The PDK used here is IHP SG13G2 with a modified .lib file: the timing, capacitance and power values were changed, while the .lef, .gds and wire RC files are unchanged. All results below are for the modified .lib, and differ from what the original PDK gives.

`src/rtl/tlm_fifo_pkg.sv`:
```
`default_nettype none
// ============================================================================
// Module      : tlm_fifo_pkg
// Description : Pointer helpers shared by the HVL<->HDL TLM FIFOs.
// Revision    : 1.0  initial release
// ============================================================================
package tlm_fifo_pkg;

    // Pointer width able to index 'depth' entries (at least one bit).
    function automatic int ptr_w(input int depth);
        return (depth > 1) ? $clog2(depth) : 1;
    endfunction

    // Advance a circular-buffer pointer, wrapping from depth-1 to 0.
    function automatic int unsigned ptr_inc(input int unsigned ptr, input int unsigned depth);
        return (ptr == depth - 1) ? 0 : ptr + 1;
    endfunction

endpackage
`default_nettype wire

```
`src/rtl/tlm_fifo_core.sv`:
```
`default_nettype none
// ============================================================================
// Module      : tlm_fifo_core
// Description : Circular-buffer storage with read/write pointers, occupancy
//               count and push/pop arbitration. The head entry is held in a
//               register so the consumer never sees a path from pop_req.
// Revision    : 1.0  initial release
// ============================================================================
module tlm_fifo_core
    import tlm_fifo_pkg::*;
#(
    parameter  int DEPTH = 4,
    parameter  int WIDTH = 32,
    localparam int PW    = ptr_w(DEPTH),
    localparam int CW    = $clog2(DEPTH + 1)
) (
    input  logic             clock,
    input  logic             reset,
    input  logic             push_valid,
    input  logic [WIDTH-1:0] push_data,
    input  logic             pop_req,
    output logic             push_fire,
    output logic             valid,
    output logic [CW-1:0]    count,
    output logic [WIDTH-1:0] head
);

    logic [WIDTH-1:0] mem [DEPTH];
    logic [PW-1:0]    rd_ptr;
    logic [PW-1:0]    wr_ptr;
    logic [PW-1:0]    rd_next;
    logic [PW-1:0]    wr_next;
    logic             pop_fire;

    assign rd_next   = PW'(ptr_inc(32'(rd_ptr), 32'(DEPTH)));
    assign wr_next   = PW'(ptr_inc(32'(wr_ptr), 32'(DEPTH)));
    assign valid     = (count != '0);
    assign pop_fire  = valid & pop_req;
    // A full buffer still accepts when the head leaves on the same edge.
    assign push_fire = reset & push_valid & ((count != CW'(DEPTH)) | pop_fire);

    // Storage write; contents need no reset since occupancy gates visibility.
    always_ff @(posedge clock) begin
        if (push_fire) begin
            mem[wr_ptr] <= push_data;
        end
    end

    // Pointers, occupancy and the registered head entry.
    always_ff @(posedge clock or negedge reset) begin
        if (!reset) begin
            rd_ptr <= '0;
            wr_ptr <= '0;
            count  <= '0;
            head   <= '0;
        end else begin
            if (push_fire) begin
                wr_ptr <= wr_next;
            end
            if (pop_fire) begin
                rd_ptr <= rd_next;
            end
            if (push_fire && !pop_fire) begin
                count <= count + CW'(1);
            end else if (!push_fire && pop_fire) begin
                count <= count - CW'(1);
            end
            // Next head: following stored entry, or the entry arriving this
            // edge when it lands directly at the head; otherwise hold.
            if (pop_fire) begin
                if (count != CW'(1)) begin
                    head <= mem[rd_next];
                end else if (push_fire) begin
                    head <= push_data;
                end
            end else if (push_fire && (count == '0)) begin
                head <= push_data;
            end
        end
    end

endmodule
`default_nettype wire

```
`src/rtl/tlm_hvl2hdl_fifo.sv`:
```
`default_nettype none
// ============================================================================
// Module      : tlm_hvl2hdl_fifo
// Description : HVL-to-HDL FIFO. HVL code calls put()/try_put(); entries are
//               presented to HDL logic through a valid/ready source port.
//               Optional macro TLM_HVL2HDL_FIFO_STATS_EN adds put/pop/peak
//               statistics counters and the get_stats() task.
// Revision    : 1.0  initial release
// ============================================================================
module tlm_hvl2hdl_fifo
    import tlm_fifo_pkg::*;
#(
    parameter int Tdepth = 4,
    parameter int Twidth = 32
) (
    input  logic                           clock,
    input  logic                           reset,
    output logic                           valid,
    input  logic                           ready,
    output logic [Twidth-1:0]              dat_o,
    output logic [$clog2(Tdepth+1)-1:0]    count
);

    localparam int CW = $clog2(Tdepth + 1);

    // Staging register: a put is staged while req_tgl differs from ack_tgl.
    bit [Twidth-1:0] stg_data;
    bit              req_tgl;
    bit              ack_tgl;
    logic            stg_valid;
    logic            push_fire;
    // Ticket pair serializing concurrent put() callers in arrival order.
    int unsigned     next_ticket;
    int unsigned     serving;

    assign stg_valid = req_tgl ^ ack_tgl;

    tlm_fifo_core #(
        .DEPTH (Tdepth),
        .WIDTH (Twidth)
    ) u_core (
        .clock      (clock),
        .reset      (reset),
        .push_valid (stg_valid),
        .push_data  (stg_data),
        .pop_req    (ready),
        .push_fire  (push_fire),
        .valid      (valid),
        .count      (count),
        .head       (dat_o)
    );

    // Acknowledge a commit; not reset so a staged put survives reset.
    always_ff @(posedge clock) begin
        if (push_fire) begin
            ack_tgl <= ~ack_tgl;
        end
    end

    // Blocking put: wait for our turn, stage, return at the commit edge.
    task automatic put(input bit [Twidth-1:0] d);
        int unsigned my_ticket;
        my_ticket   = next_ticket;
        next_ticket = next_ticket + 1;
        wait (serving == my_ticket);
        stg_data = d;
        req_tgl  = ~req_tgl;
        wait (ack_tgl == req_tgl);
        serving = serving + 1;
    endtask

    // Non-blocking put: accepted only if nothing is staged or waiting and the
    // buffer can take an entry at the next edge given current state.
    task automatic try_put(input bit [Twidth-1:0] d, output int ok);
        if (!reset || stg_valid || (serving != next_ticket)) begin
            ok = 0;
        end else if ((count != CW'(Tdepth)) || (valid && ready)) begin
            put(d);
            ok = 1;
        end else begin
            ok = 0;
        end
    endtask

`ifdef TLM_HVL2HDL_FIFO_STATS_EN
    logic [31:0] n_put_cnt;
    logic [31:0] n_pop_cnt;
    logic [31:0] max_cnt;

    // Saturating commit/pop counters and peak occupancy.
    always_ff @(posedge clock or negedge reset) begin
        if (!reset) begin
            n_put_cnt <= '0;
            n_pop_cnt <= '0;
            max_cnt   <= '0;
        end else begin
            if (push_fire && (n_put_cnt != '1)) begin
                n_put_cnt <= n_put_cnt + 32'd1;
            end
            if (valid && ready && (n_pop_cnt != '1)) begin
                n_pop_cnt <= n_pop_cnt + 32'd1;
            end
            if (32'(count) > max_cnt) begin
                max_cnt <= 32'(count);
            end
        end
    end

    task automatic get_stats(output int n_put, output int n_pop, output int max_count);
        n_put     = int'(n_put_cnt);
        n_pop     = int'(n_pop_cnt);
        max_count = int'(max_cnt);
    endtask
`endif

endmodule
`default_nettype wire
```
`config.mk`:
```
export PLATFORM = ihp-sg13g2
export DESIGN_NAME = tlm_hvl2hdl_fifo
export DESIGN_NICKNAME = d
export VERILOG_FILES = /design/src/rtl/tlm_fifo_pkg.sv /design/src/rtl/tlm_fifo_core.sv /design/src/rtl/tlm_hvl2hdl_fifo.sv
export SDC_FILE = /design/constraint.sdc
export NUM_CORES = 1
export LEC_CHECK = 0
export BUFFER_PORTS_ARGS = -buffer_cell sg13g2_buf_2
export CAP_MARGIN = 20
export CORE_AREA = 25 25 88 91
export CTS_CLUSTER_SIZE = 6
export DETAILED_ROUTE_END_ITERATION = 8
export DIE_AREA = 0 0 113 116
export GPL_ROUTABILITY_DRIVEN = 0
export GPL_TIMING_DRIVEN = 1
export LIB_FILES = /design/modified/sg13g2_stdcell_typ_1p20V_25C.lib
export PLACE_DENSITY = 0.51
export SETUP_SLACK_MARGIN = 0.5
export SLEW_MARGIN = 20
export SYNTH_ARGS = -nofsm -noshare
export SYNTH_HDL_FRONTEND = slang
export SYNTH_SLANG_ARGS = --single-unit
export TNS_END_PERCENT = 50
```
`constraint.sdc`:
```
create_clock -name clock -period 2.2 [get_ports clock]
set_input_delay 0.55 -clock clock [delete_from_list [all_inputs] [get_ports clock]]
set_output_delay 0.55 -clock clock [all_outputs]
set_load 0.1 [all_outputs]
```
`ihp-sg13g2_excerpts/config.mk`:
```
# From ihp-sg13g2/config.mk (excerpt)
# The design's config.mk overrides what is set with ?=.
export DONT_USE_CELLS += \
sg13g2_lgcp_1 \
sg13g2_sighold \
sg13g2_slgcp_1 \
sg13g2_dfrbp_2
export CORE_MARGIN ?= 17.5
export PLACE_DENSITY ?= 0.65
export MIN_ROUTING_LAYER    ?= Metal2
export MAX_ROUTING_LAYER    ?= Metal5
```
`ihp-sg13g2_excerpts/tech.lef`:
```
# From ihp-sg13g2/lef/sg13g2_tech.lef (excerpt)
LAYER Metal1
  TYPE ROUTING ;
  DIRECTION HORIZONTAL ;
  PITCH 0.42 ;
  WIDTH 0.16 ;
END Metal1
LAYER Metal2
  TYPE ROUTING ;
  DIRECTION VERTICAL ;
  PITCH 0.48 ;
  WIDTH 0.20 ;
END Metal2
LAYER Metal3
  TYPE ROUTING ;
  DIRECTION HORIZONTAL ;
  PITCH 0.42 ;
  WIDTH 0.20 ;
END Metal3
LAYER Metal4
  TYPE ROUTING ;
  DIRECTION VERTICAL ;
  PITCH 0.48 ;
  WIDTH 0.20 ;
END Metal4
LAYER Metal5
  TYPE ROUTING ;
  DIRECTION HORIZONTAL ;
  PITCH 0.42 ;
  WIDTH 0.20 ;
END Metal5
# From ihp-sg13g2/lef/sg13g2_stdcell.lef (excerpt)
SITE CoreSite
  CLASS CORE ;
  SIZE 0.48 BY 3.78 ;
END CoreSite
```
`ihp-sg13g2_excerpts/setRC.tcl`:
```
# From ihp-sg13g2/setRC.tcl (excerpt)
# Resistance in kohm and capacitance in pF, per um of wire. Final timing uses extracted values instead.
set_layer_rc -layer Metal2 -resistance 2.53519E-03 -capacitance 1.69121E-04
set_layer_rc -layer Metal3 -resistance 1.54329E-03 -capacitance 1.82832E-04
set_layer_rc -layer Metal4 -resistance 6.31424E-04 -capacitance 1.66454E-04
set_layer_rc -layer Metal5 -resistance 6.84051E-04 -capacitance 8.57431E-05
set_wire_rc -signal -resistance 2.07259E-03 -capacitance 1.73072E-04
set_wire_rc -clock -resistance 2.48603E-03 -capacitance 1.44812E-04
```
`ihp-sg13g2_excerpts/modified/cells.lib`:
```
/* modified .lib (not the original values) */
/* Excerpt of the modified library that the flow read. Cells: for some kinds of gate, the type with
   the most total area after synthesis of run 1. It also covers part of the worst setup path after
   layout of run 1. Delay tables are given for some arcs of that path, cut to the rows and columns
   near its slews and loads. Further tables are examples, with their first few index points only.
   Other cells, attributes and tables are omitted. */
/* /design/modified/sg13g2_stdcell_typ_1p20V_25C.lib (modified) */
library (sg13g2_stdcell_typ_1p20V_25C) {
  delay_model : table_lookup;
  capacitive_load_unit (1,pf);
  leakage_power_unit : "1pW";
  time_unit : "1ns";
  voltage_unit : "1V";
  nom_voltage : 1.2;
  power_lut_template (POWER_7x7ds1) {
    variable_1 : input_transition_time;
    variable_2 : total_output_net_capacitance;
  }
  lu_table_template (TIMING_DELAY_7x7ds1) {
    variable_1 : input_net_transition;
    variable_2 : total_output_net_capacitance;
  }
  power_lut_template (passive_POWER_7x1ds1) {
    variable_1 : input_transition_time;
  }
  cell (sg13g2_a21oi_1) {
    area : 9.072;
    cell_leakage_power : 88.1473;
    pin (Y) {
      direction : "output";
      function : "!((A1*A2)+B1)";
      timing () {
        related_pin : "A1";
        timing_sense : negative_unate;
        timing_type : combinational;
        cell_rise (TIMING_DELAY_7x7ds1) {
          index_1 ("0.0186, 0.0966, 0.174");
          index_2 ("0.001, 0.0234, 0.039");
          values ( \
            "0.0534776, 0.203721, 0.306359", \
            "0.0828185, 0.240725, 0.343846", \
            "0.0988797, 0.271835, 0.376268" \
          );
        }
      }
    }
    pin (A1) {
      direction : "input";
      capacitance : 0.00370712;
    }
    pin (A2) {
      direction : "input";
      capacitance : 0.00375087;
    }
    pin (B1) {
      direction : "input";
      capacitance : 0.0035403;
    }
  }
  cell (sg13g2_and4_1) {
    area : 14.5152;
    cell_leakage_power : 78.9927;
    pin (X) {
      direction : "output";
      function : "(A*B*C*D)";
      timing () {
        related_pin : "A";
        timing_sense : positive_unate;
        timing_type : combinational;
        cell_rise (TIMING_DELAY_7x7ds1) {
          index_1 ("0.0186, 0.0966");
          index_2 ("0.001, 0.0234, 0.039");
          values ( \
            "0.0841994, 0.145521, 0.179241", \
            "0.106456, 0.168286, 0.201946" \
          );
        }
      }
    }
    pin (A) {
      direction : "input";
      capacitance : 0.00293851;
    }
    pin (B) {
      direction : "input";
      capacitance : 0.00309478;
    }
    pin (C) {
      direction : "input";
      capacitance : 0.00308908;
    }
    pin (D) {
      direction : "input";
      capacitance : 0.00309895;
    }
  }
  cell (sg13g2_buf_1) {
    area : 7.2576;
    cell_leakage_power : 43.0236;
    pin (X) {
      direction : "output";
      function : "A";
      internal_power () {
        related_pin : "A";
        rise_power (POWER_7x7ds1) {
          index_1 ("0.0186, 0.0966, 0.174");
          index_2 ("0.001, 0.0234, 0.039");
          values ( \
            "0.00800019, 0.00857419, 0.00855945", \
            "0.00762027, 0.00809075, 0.00819827", \
            "0.00767346, 0.0080186, 0.00803067" \
          );
        }
      }
    }
    pin (A) {
      direction : "input";
      capacitance : 0.00230866;
    }
  }
  cell (sg13g2_buf_2) {
    area : 9.072;
    pin (X) {
      direction : "output";
      function : "A";
      timing () {
        related_pin : "A";
        timing_sense : positive_unate;
        timing_type : combinational;
        cell_fall (TIMING_DELAY_7x7ds1) {
          index_1 ("0.0186, 0.0966");
          index_2 ("0.078, 0.1296");
          values ( \
            "0.116702, 0.159237", \
            "0.144575, 0.187084" \
          );
        }
      }
    }
    pin (A) {
      direction : "input";
      capacitance : 0.00267165;
    }
  }
  cell (sg13g2_dfrbpq_1) {
    area : 48.9888;
    cell_leakage_power : 357.361;
    pin (Q) {
      direction : "output";
      function : "IQ";
    }
    pin (CLK) {
      direction : "input";
      capacitance : 0.00373907;
      internal_power () {
        rise_power (passive_POWER_7x1ds1) {
          index_1 ("0.0186, 0.0966, 0.174");
          values ( \
            "0.0111573, 0.0107671, 0.0107938" \
          );
        }
      }
    }
    pin (D) {
      direction : "input";
      capacitance : 0.00191649;
    }
    pin (RESET_B) {
      direction : "input";
      capacitance : 0.00686699;
    }
    ff (IQ,IQN) {
      clear : "RESET_B'";
      clocked_on : "CLK";
      next_state : "D";
    }
  }
  cell (sg13g2_dfrbpq_2) {
    area : 50.8032;
    pin (Q) {
      direction : "output";
      function : "IQ";
      timing () {
        related_pin : "CLK";
        timing_sense : non_unate;
        timing_type : rising_edge;
        cell_fall (TIMING_DELAY_7x7ds1) {
          index_1 ("0.0186, 0.0966");
          index_2 ("0.001, 0.0468");
          values ( \
            "0.195151, 0.268128", \
            "0.239116, 0.312009" \
          );
        }
      }
    }
    pin (CLK) {
      direction : "input";
      capacitance : 0.00375173;
    }
    pin (D) {
      direction : "input";
      capacitance : 0.00192143;
    }
    pin (RESET_B) {
      direction : "input";
      capacitance : 0.00692647;
    }
    ff (IQ,IQN) {
      clear : "RESET_B'";
      clocked_on : "CLK";
      next_state : "D";
    }
  }
  cell (sg13g2_inv_1) {
    area : 5.4432;
    cell_leakage_power : 25.2013;
    pin (Y) {
      direction : "output";
      function : "!(A)";
      timing () {
        related_pin : "A";
        timing_sense : negative_unate;
        timing_type : combinational;
        cell_rise (TIMING_DELAY_7x7ds1) {
          index_1 ("0.0186, 0.0966");
          index_2 ("0.001, 0.0234");
          values ( \
            "0.0236494, 0.0976314", \
            "0.0458084, 0.146486" \
          );
        }
      }
    }
    pin (A) {
      direction : "input";
      capacitance : 0.00286745;
    }
  }
  cell (sg13g2_nand2b_1) {
    area : 9.072;
    cell_leakage_power : 55.3057;
    pin (Y) {
      direction : "output";
      function : "!(!A_N*B)";
      timing () {
        related_pin : "B";
        timing_sense : negative_unate;
        timing_type : combinational;
        cell_fall (TIMING_DELAY_7x7ds1) {
          index_1 ("0.0186, 0.0966");
          index_2 ("0.001, 0.0234");
          values ( \
            "0.0435337, 0.152382", \
            "0.0703445, 0.193161" \
          );
        }
      }
    }
    pin (A_N) {
      direction : "input";
      capacitance : 0.0024664;
    }
    pin (B) {
      direction : "input";
      capacitance : 0.00332791;
    }
  }
  cell (sg13g2_nor2_1) {
    area : 7.2576;
    cell_leakage_power : 43.1202;
    pin (Y) {
      direction : "output";
      function : "!(A+B)";
      timing () {
        related_pin : "A";
        timing_sense : negative_unate;
        timing_type : combinational;
        cell_rise (TIMING_DELAY_7x7ds1) {
          index_1 ("0.0186, 0.0966, 0.174");
          index_2 ("0.001, 0.0234");
          values ( \
            "0.0322999, 0.133146", \
            "0.0505202, 0.157111", \
            "0.0604204, 0.178021" \
          );
        }
      }
    }
    pin (A) {
      direction : "input";
      capacitance : 0.00276702;
    }
    pin (B) {
      direction : "input";
      capacitance : 0.00265634;
    }
  }
  cell (sg13g2_o21ai_1) {
    area : 9.072;
    cell_leakage_power : 58.2544;
    pin (Y) {
      direction : "output";
      function : "!((A1+A2)*B1)";
      timing () {
        related_pin : "A1";
        timing_sense : negative_unate;
        timing_type : combinational;
        cell_rise (TIMING_DELAY_7x7ds1) {
          index_1 ("0.0186, 0.0966, 0.174");
          index_2 ("0.001, 0.0234");
          values ( \
            "0.0808782, 0.270589", \
            "0.115371, 0.309799", \
            "0.1378, 0.343356" \
          );
        }
      }
    }
    pin (A1) {
      direction : "input";
      capacitance : 0.00387728;
    }
    pin (A2) {
      direction : "input";
      capacitance : 0.00384169;
    }
    pin (B1) {
      direction : "input";
      capacitance : 0.00369107;
    }
  }
  cell (sg13g2_tiehi) {
    area : 7.2576;
    cell_leakage_power : 37.743;
    pin (L_HI) {
      direction : "output";
      function : "1";
    }
  }
  cell (sg13g2_xnor2_1) {
    area : 14.5152;
    cell_leakage_power : 132.442;
    pin (Y) {
      direction : "output";
      function : "!(A^B)";
      timing () {
        related_pin : "A";
        timing_sense : non_unate;
        timing_type : combinational;
        cell_rise (TIMING_DELAY_7x7ds1) {
          index_1 ("0.0186, 0.0966, 0.174");
          index_2 ("0.001, 0.0234, 0.039");
          values ( \
            "0.0391652, 0.134219, 0.19897", \
            "0.0589952, 0.15738, 0.222393", \
            "0.071314, 0.177384, 0.242959" \
          );
        }
      }
      internal_power () {
        related_pin : "B";
        rise_power (POWER_7x7ds1) {
          index_1 ("0.0186, 0.0966");
          index_2 ("0.001, 0.0234");
          values ( \
            "0.0122502, 0.0121993", \
            "0.0117309, 0.0119737" \
          );
        }
      }
    }
    pin (A) {
      direction : "input";
      capacitance : 0.00742076;
    }
    pin (B) {
      direction : "input";
      capacitance : 0.00671657;
    }
  }
}
```
Results with the modified .lib:
# Word level (Yosys, flattened, before mapping)
# Cells that the tools add are included.
# totals
out_inout_bits,36
ff_bits,36
in_bits,3
wordCells,29
# op_classes
bitwise,5
eq_ne,3
n_mux,6
n_reduce_logical,10
add_sub_neg,2
# ops
cell,n
2-to-1 mux 32 bit,4
2-to-1 mux 3 bit,2
nonzero test 2 bit,2
"adder 3 x 1 -> 3 bit, second input constant",1
bitwise AND 1 bit,3
logical AND 1 bit,3
zero test 3 bit,1
"inequality test 3 x 1 -> 1 bit, second input constant",1
"inequality test 3 x 2 -> 1 bit, second input constant",1
"inequality test 3 bit, second input constant",1
nonzero test 3 bit,1
"subtractor 3 x 1 -> 3 bit, second input constant",1
zero test 1 bit,2
AND reduction 2 bit,1
inverter 1 bit,1
bitwise OR 1 bit,1

# Logic depth before layout (Yosys ltp)
# Gate-level depths: netlist of run 1.
# logic_depth
word_depth,8
ltp_mapped,4
depth_no_buf,4

# By module
# A second synthesis of run 1 with hierarchy kept.
# hier_totals
hier_cells,543
hier_area_um2,13974.5
# by_module_without_submodules
module,seq_area_each_um2,cells_each,instances,area_per_inst_um2
tlm_fifo_core,8181.1,539,1,13896.5
tlm_hvl2hdl_fifo,49.0,4,1,78.0

# Worst setup path after synthesis of run 1
# OpenSTA, ideal clock, no wires.
# synth_timing
path_type,register to output
start,register u_core.count[1]
end,output valid
setup_slack_ns,0.482
path_buffers,0
required_time_ns,1.650
t_arrival_ns,1.168
path_stages_with_launch,3
cell_sequence,dfrbpq_1 -> nor2_1 -> nand2b_1
# synth_between
elab_chain_cells,1
# synth_lines
element,line,text
start: declaration,tlm_fifo_core.sv:24,"output logic [CW-1:0] count,"
start signal: assignment,tlm_fifo_core.sv:64,count <= count + CW'(1);
start signal: assignment,tlm_fifo_core.sv:66,count <= count - CW'(1);
nonzero test 3 bit,tlm_fifo_core.sv:37,assign valid = (count != '0);
end: declaration,tlm_hvl2hdl_fifo.sv:18,"output logic valid,"
# Every way passes these cells.

# Final worst setup path of run 1
# Same ends and word-level chain as after synthesis.

# Cells and area after synthesis of run 1, for the excerpt's cell types
# synth_cells_by_type
lib_cell,n,area_um2
buf_1,32,232.2
dfrbpq_1,4,196.0
xnor2_1,2,29.0
a21oi_1,3,27.2
nor2_1,3,21.8
nand2b_1,2,18.1
o21ai_1,2,18.1
and4_1,1,14.5
inv_1,2,10.9
tiehi,1,7.3
types not in the excerpt (9),10,108.8
total,62,684.0

# Slew, load and delay along the final worst setup path of run 1
# Loads are pin plus wire capacitance. Wire resistance can move a delay away from a plain table lookup.
# layout_launch
path_type,register to output
launch_clk_at_ns,0.0993
# layout_path_arcs
lib_cell,pins,edge_in_out,input_wire_delay_ns,input_transition_ns,load_pF,cell_delay_ns,t_out_ns
dfrbpq_2,CLK->Q,rise->fall,0.0000,0.0230,0.0388,0.2573,0.3567
nor2_1,A->Y,fall->rise,0.0005,0.0843,0.0084,0.0823,0.4394
nand2b_1,B->Y,rise->fall,0.0001,0.0696,0.0048,0.0812,0.5206
buf_2,A->X,fall->fall,0.0000,0.0526,0.1040,0.1482,0.6689
# layout_capture
t_arrival_ns,0.6716
required_time_ns,1.6500
setup_slack_ns,0.9784

Results with the modified .lib:
==> results of run 1 <==
## worst max path at each step
stage                               start         endpoint  slack (ns)  cells after the start
after global placement              reset  u_core.count[1]        1.01                      5
final                     u_core.count[1]            valid        0.98                      3
after detailed placement            reset  u_core.count[1]        0.97                      5
after floorplan           u_core.count[0]            valid        0.52                      2
after global routing      u_core.count[1]            valid        0.92                      3
after CTS                 u_core.count[1]            valid        0.97                      3
## power by group through the flow
stage / clock network [mW] / registers, mW / logic [mW]
after CTS: 0.0676 / 0.105 / 0.135
final: 0.0665 / 0.105 / 0.139
after detailed placement: 0 / 0.106 / 0.135
after global placement: 0 / 0.106 / 0.134
after global routing: 0.0716 / 0.105 / 0.143
after floorplan: 0 / 0.113 / 0.133
## critical path: cells and delay by family (launching register included)
family                 cells  cell delay [ns]
flip-flops                 1             0.26
AND/OR/NAND/NOR            2             0.16
buffers and inverters      1             0.15
## layout make-up
class / count / area [µm²]
inverter: 2 / 10.9
multi-input combinational: 22 / 230
clock buffer: 4 / 34.5
tie: 33 / 240
timing repair buffer: 6 / 54.4
fill: 309 / 3240
sequential: 4 / 200
## flip-flops by register name (all words and copies together), names as in the netlist
| signal | cells |
|---|---|
| ack_tgl | 1 |
| u_core.count | 3 |
## routing by layer
layer	share of wire, %	GRT usage [%]
Metal2	52	4.68
Metal3	47	3.14
Metal4	0.59	0
Metal5	0	0
## per-stage QoR
stage          util [%]  instances  cell area (µm²)
2_1_floorplan         -         93              913
3_3_place_gp       18.3         67              735
3_5_place_dp       18.3         67              735
4_1_cts            19.2         71              769
5_1_grt            19.2         71              769
6_report           19.2         71              769
## kinds of logic (layout without fill, tap and decap cells)
logic type / Yosys count / after routing / share of synthesized area, %
AO/OA/AOI/OAI: 6 / 6 / 8.22
XOR/XNOR: 2 / 2 / 4.24
buffers and inverters: 34 / 12 / 35.5
flip-flops: 4 / 4 / 28.6
other: 2 / 33 / 2.12
AND/OR/NAND/NOR: 14 / 14 / 21.2
## cells in the mapped netlist
cell type	n	share of area [%]
buf_1	32	34
dfrbpq_1	4	29
a21oi_1	3	4.0
nor2_1	3	3.2
inv_1	2	1.6
nand2b_1	2	2.7
nor3_1	2	2.7
o21ai_1	2	2.7
xnor2_1	2	4.2
a22oi_1	1	1.6
and3_1	1	1.9
and4_1	1	2.1
nand2_2	1	1.6
nand3_1	1	1.3
nand3b_1	1	1.9
nand4_1	1	1.6
nor3_2	1	2.4
tiehi	1	1.1
tielo	1	1.1
==> qor.yml, run 1 <==
logic_synthesis:
  ys_seq_area_share_pct: 28.6
  synth_area_um2: 684
  synth_warnings: 1
  synth.distinct_cells: 19
  avgSynthCellArea_um2: 11.0
  synth-seq-cells: 4
  synthCells: 62
power_and_ir_drop:
  switching_share_pct: 49.9
  power.leakage_nw: 129
  ir_drop_mv: 0.311
  clock_power_share_pct: 21.5
  switchingPower_mw: 0.155
  power_density_nw_per_um2: 403
  fin_total_pwr_mw: 0.310
  internal_power_mw: 0.155
  power_frac_seq_pct: 33.8
  power_frac_comb_pct: 44.7
sta:
  hold_viol_final: 0
  finalWorstSetupSlack_ns: 0.978
  finalClockSkew_ns: 0.00348
  slew_violations: 0
  drv_fanout: 0
  clock.fmax_mhz: 819
  fin_tns_setup_ns: 0
  slew_headroom_pct: 93.6
  finalCritPeriodShare_pct: 55.5
  hold_ws_ns: 0.378
  fin_crit_ns: 1.22
  setup_viol: 0
  rsz0062_at_grt: "no"
  worstMarginPinSlew_ns: 0.162
finish:
  mostFrequentLayoutCell: "tielo"
  layout.nets: 75
  area_growth_syn_to_layout_pct: 12.5
  drive_above_1_share_pct: 18.3
  layout_common_cells: "tielo, buf_2, nor2_1, a21oi_1"
  n_antenna_cell: 0
clock_tree:
  htree_levels: 1
  cts_tree: "done"
  cts_setup_buffers: 0
  cts_buffer_depth: 2
  clk_latency_ns: 0.10
  cts_inserted_buffers: 3
  cts_hold_buf: 0
  cts_sinks: 4
  clk_pin_slew_ns: 0.03
  cts_resized: 0
  cts_root_buf: "buf_2"
detailed_routing:
  dr_wl_metal3_um: 887
  wl_metal4_um: 11
  drt-wirelength-per-cell_um: 26.3
  wl_um: 1870
  ant_nets: 0
  via_per_inst: 3.79
  drt_iter0_drc: 31
  wl_metal2_um: 969
  vias: 269
  drc: 0
  dr.pass1.iters: 4
die:
  rows: 17
  start_util_pct: 17.1
  die_w_um: 113
  io_pins: 39
  die_h_um: 116
  coreArea_um2: 4010
  fp.dieArea_um2: 13100
  nWellTaps: 0
place:
  hpwl_um: 1680
  io_buffers: 6
  place_ws_ns: 0.968
global_route:
  antenna_found_initial: 0
  grt_pass1_vias: 290
  grt_pass1_wl_um: 2480
  grtUsageTotal_pct: 1.92
  overflow: 0
  grt_max_degree: 9
setup_path:
  reg2reg_depth: 4
  crit_path_top_delay_cell: "dfrbpq_2"
  worst_r2r_endpoint: "u_core.count[1]"
  path_cells: "nor2_1, nand2b_1, buf_2"
  r2r_setup_slack_ns: 1.33
  cp.arrival_ns: 0.67
  slowest_delay_ns: 0.26
  cp-end-kind: "output pin"
  cp_max_fo: 8
  worstReg2RegStart: "ack_tgl"
  path_class: "reg -> out"
  required_ns: 1.65
  start_kind: "flop"
worst_hold_path:
  hold_path_depth: 2
  hp-start: "ack_tgl"
  hold_path_class: "reg -> reg"
  holdPathEnd: "ack_tgl"
flow_run:
  cap_violations: 0
outcome:
  status: "complete, no violations"
No activity file was read; power rests on OpenSTA's default activity.
==> run 2: changes to the inputs <==
clock period = 1.21 ns   (was 2.2 ns; I/O delays follow)
Results with the modified .lib:
==> run 2 against run 1 <==
Compared with the run above: power rose by 94%; via count rose by 19%; count of clock-buffer cells in the layout did not move; non-clock buffer count rose by 13; combinational power rose by 110%; clock power rose by 85%; cell area rose by 26%; sequential cell count did not move; critical path type unchanged; critical endpoint unchanged; largest power group unchanged.
==> qor.yml, run 2 (same netlist as run 1, synthesis figures left out) <==
finish:
  mostFrequentLayoutCell: "tielo"
  layout_common_cells: "tielo, buf_1, buf_2"
  design_area_um2: 967
  top_regs: "u_core.count (3), ack_tgl (1)"
  fin_util_pct: 24.1
  n_antenna_cell: 0
  area_growth_syn_to_layout_pct: 41.4
  largest_reg_flops: 3
  largest_register: "u_core.count"
  fillCellCount: 290
  stdcell_count: 84
  drive_above_1_share_pct: 26.2
  layout.nets: 88
setup_path:
  path_class: "reg -> out"
  reg2reg_depth: 6
  worst_r2r_endpoint: "u_core.count[1]"
  cp.arrival_ns: 0.55
  r2r_setup_slack_ns: 0.39
  start_kind: "flop"
  required_ns: 0.91
  cp-end-kind: "output pin"
  worstReg2RegStart: "u_core.count[0]"
  cp_max_fo: 2
sta:
  hold_viol_final: 0
  fin_crit_ns: 0.855
  finalWorstSetupSlack_ns: 0.355
  drv_fanout: 0
  finalClockSkew_ns: 0.00502
  clock.fmax_mhz: 1170
  slew_violations: 0
  finalCritPeriodShare_pct: 70.6
  slew_headroom_pct: 93.6
  worstMarginPinSlew_ns: 0.161
  setup_viol: 0
  rsz0062_at_grt: "yes"
place:
  hpwl_um: 1650
  place_inst: 67
  place_ws_ns: 0.227
  place_area_um2: 746
  io_buffers: 6
power_and_ir_drop:
  power_frac_seq_pct: 31.5
  switchingPower_mw: 0.291
  internal_power_mw: 0.311
  clock_power_share_pct: 20.4
  ir_drop_mv: 0.916
  power.leakage_nw: 123
  switching_share_pct: 48.3
  power_frac_comb_pct: 48.1
  power_density_nw_per_um2: 622
global_route:
  grtUsageTotal_pct: 2.21
  grt_pass1_vias: 359
  antenna_found_initial: 0
  grt_pass1_wl_um: 2860
  grt_max_degree: 8
  overflow: 0
clock_tree:
  clk_pin_slew_ns: 0.03
  cts_hold_buf: 0
  htree_levels: 1
  cts_sinks: 4
  cts_buffer_depth: 2
  cts_inserted_buffers: 3
  clk_latency_ns: 0.10
  cts_tree: "done"
  cts_root_buf: "buf_2"
worst_hold_path:
  holdPathEnd: "ack_tgl"
  hold_path_depth: 2
  hp-start: "ack_tgl"
  hold_path_class: "reg -> reg"
detailed_routing:
  drt-wirelength-per-cell_um: 25.0
  drc: 0
  wl_um: 2100
  via_per_inst: 3.82
  vias: 321
  drt_iter0_drc: 36
  ant_nets: 0
  dr.pass1.iters: 3
die:
  die_w_um: 113
  io_pins: 39
  start_util_pct: 17.1
  coreArea_um2: 4010
  die_h_um: 116
  rows: 17
  nWellTaps: 0
  fp.dieArea_um2: 13100
outcome:
  status: "complete, no violations"
flow_run:
  cap_violations: 0
run 2: changes by cell type in the layout (fill, tap and decap cells not counted), sizes merged:
cell  before  now
buf       10   23
run 2: worst max path at each step:
stage,cells past startpoint,to,start
after global routing,3,valid,u_core.count[0]
after floorplan,1,valid,u_core.count[2]
after CTS,3,valid,u_core.count[0]
after detailed placement,5,u_core.count[1],reset
after global placement,5,u_core.count[1],reset
final,3,valid,u_core.count[0]
run 2: power by group through the flow:
| stage | Clock (mW) | Sequential, mW | Combinational [mW] |
|---|---|---|---|
| after floorplan | 0 | 0.206 | 0.243 |
| after global placement | 0 | 0.194 | 0.246 |
| after detailed placement | 0 | 0.194 | 0.247 |
| after CTS | 0.123 | 0.189 | 0.280 |
| after global routing | 0.138 | 0.189 | 0.299 |
| final | 0.123 | 0.189 | 0.290 |
run 2: metal layers:
metal | vias up | wire length [µm] | track usage, % | part of all wire, %
Metal5 | - | 0 | 0 | 0
Metal4 | 0 | 14 | 0 | 0.67
Metal3 | 6 | 1010 | 3.92 | 48
Metal2 | 132 | 1070 | 4.99 | 51
Metal1 | 183 | - | - | -
run 2: worst max-delay path: stages, from the launching register on:
cell and delay (ns):
dfrbpq_2 0.22, nor2_2 0.04, nand2b_1 0.09, buf_8 0.09
run 2: what timing repair did:
item	in CTS	in global routing
pin swaps	4	4
setup endpoints to repair	7	8
resized for setup	8	4
setup buffers	13	0
run 2: final cells by class:
type	count	area, µm²	area share [%]
multi-input cells	22	249	25.7
tie cells	33	240	24.8
repair buffers	19	225	23.3
flip-flops and latches	4	203	21.0
clock buffers	4	34.5	3.56
inverters	2	16.3	1.69
run 2: through the flow:
step	power [mW]	hold WS [ns]	TNS (ns)
floorplan	0.450	0.338	-0.0711
global placement	0.439	0.364	0
detailed placement	0.441	0.373	0
CTS	0.592	0.378	0
global route	0.626	0.372	0
finish	0.602	0.360	0
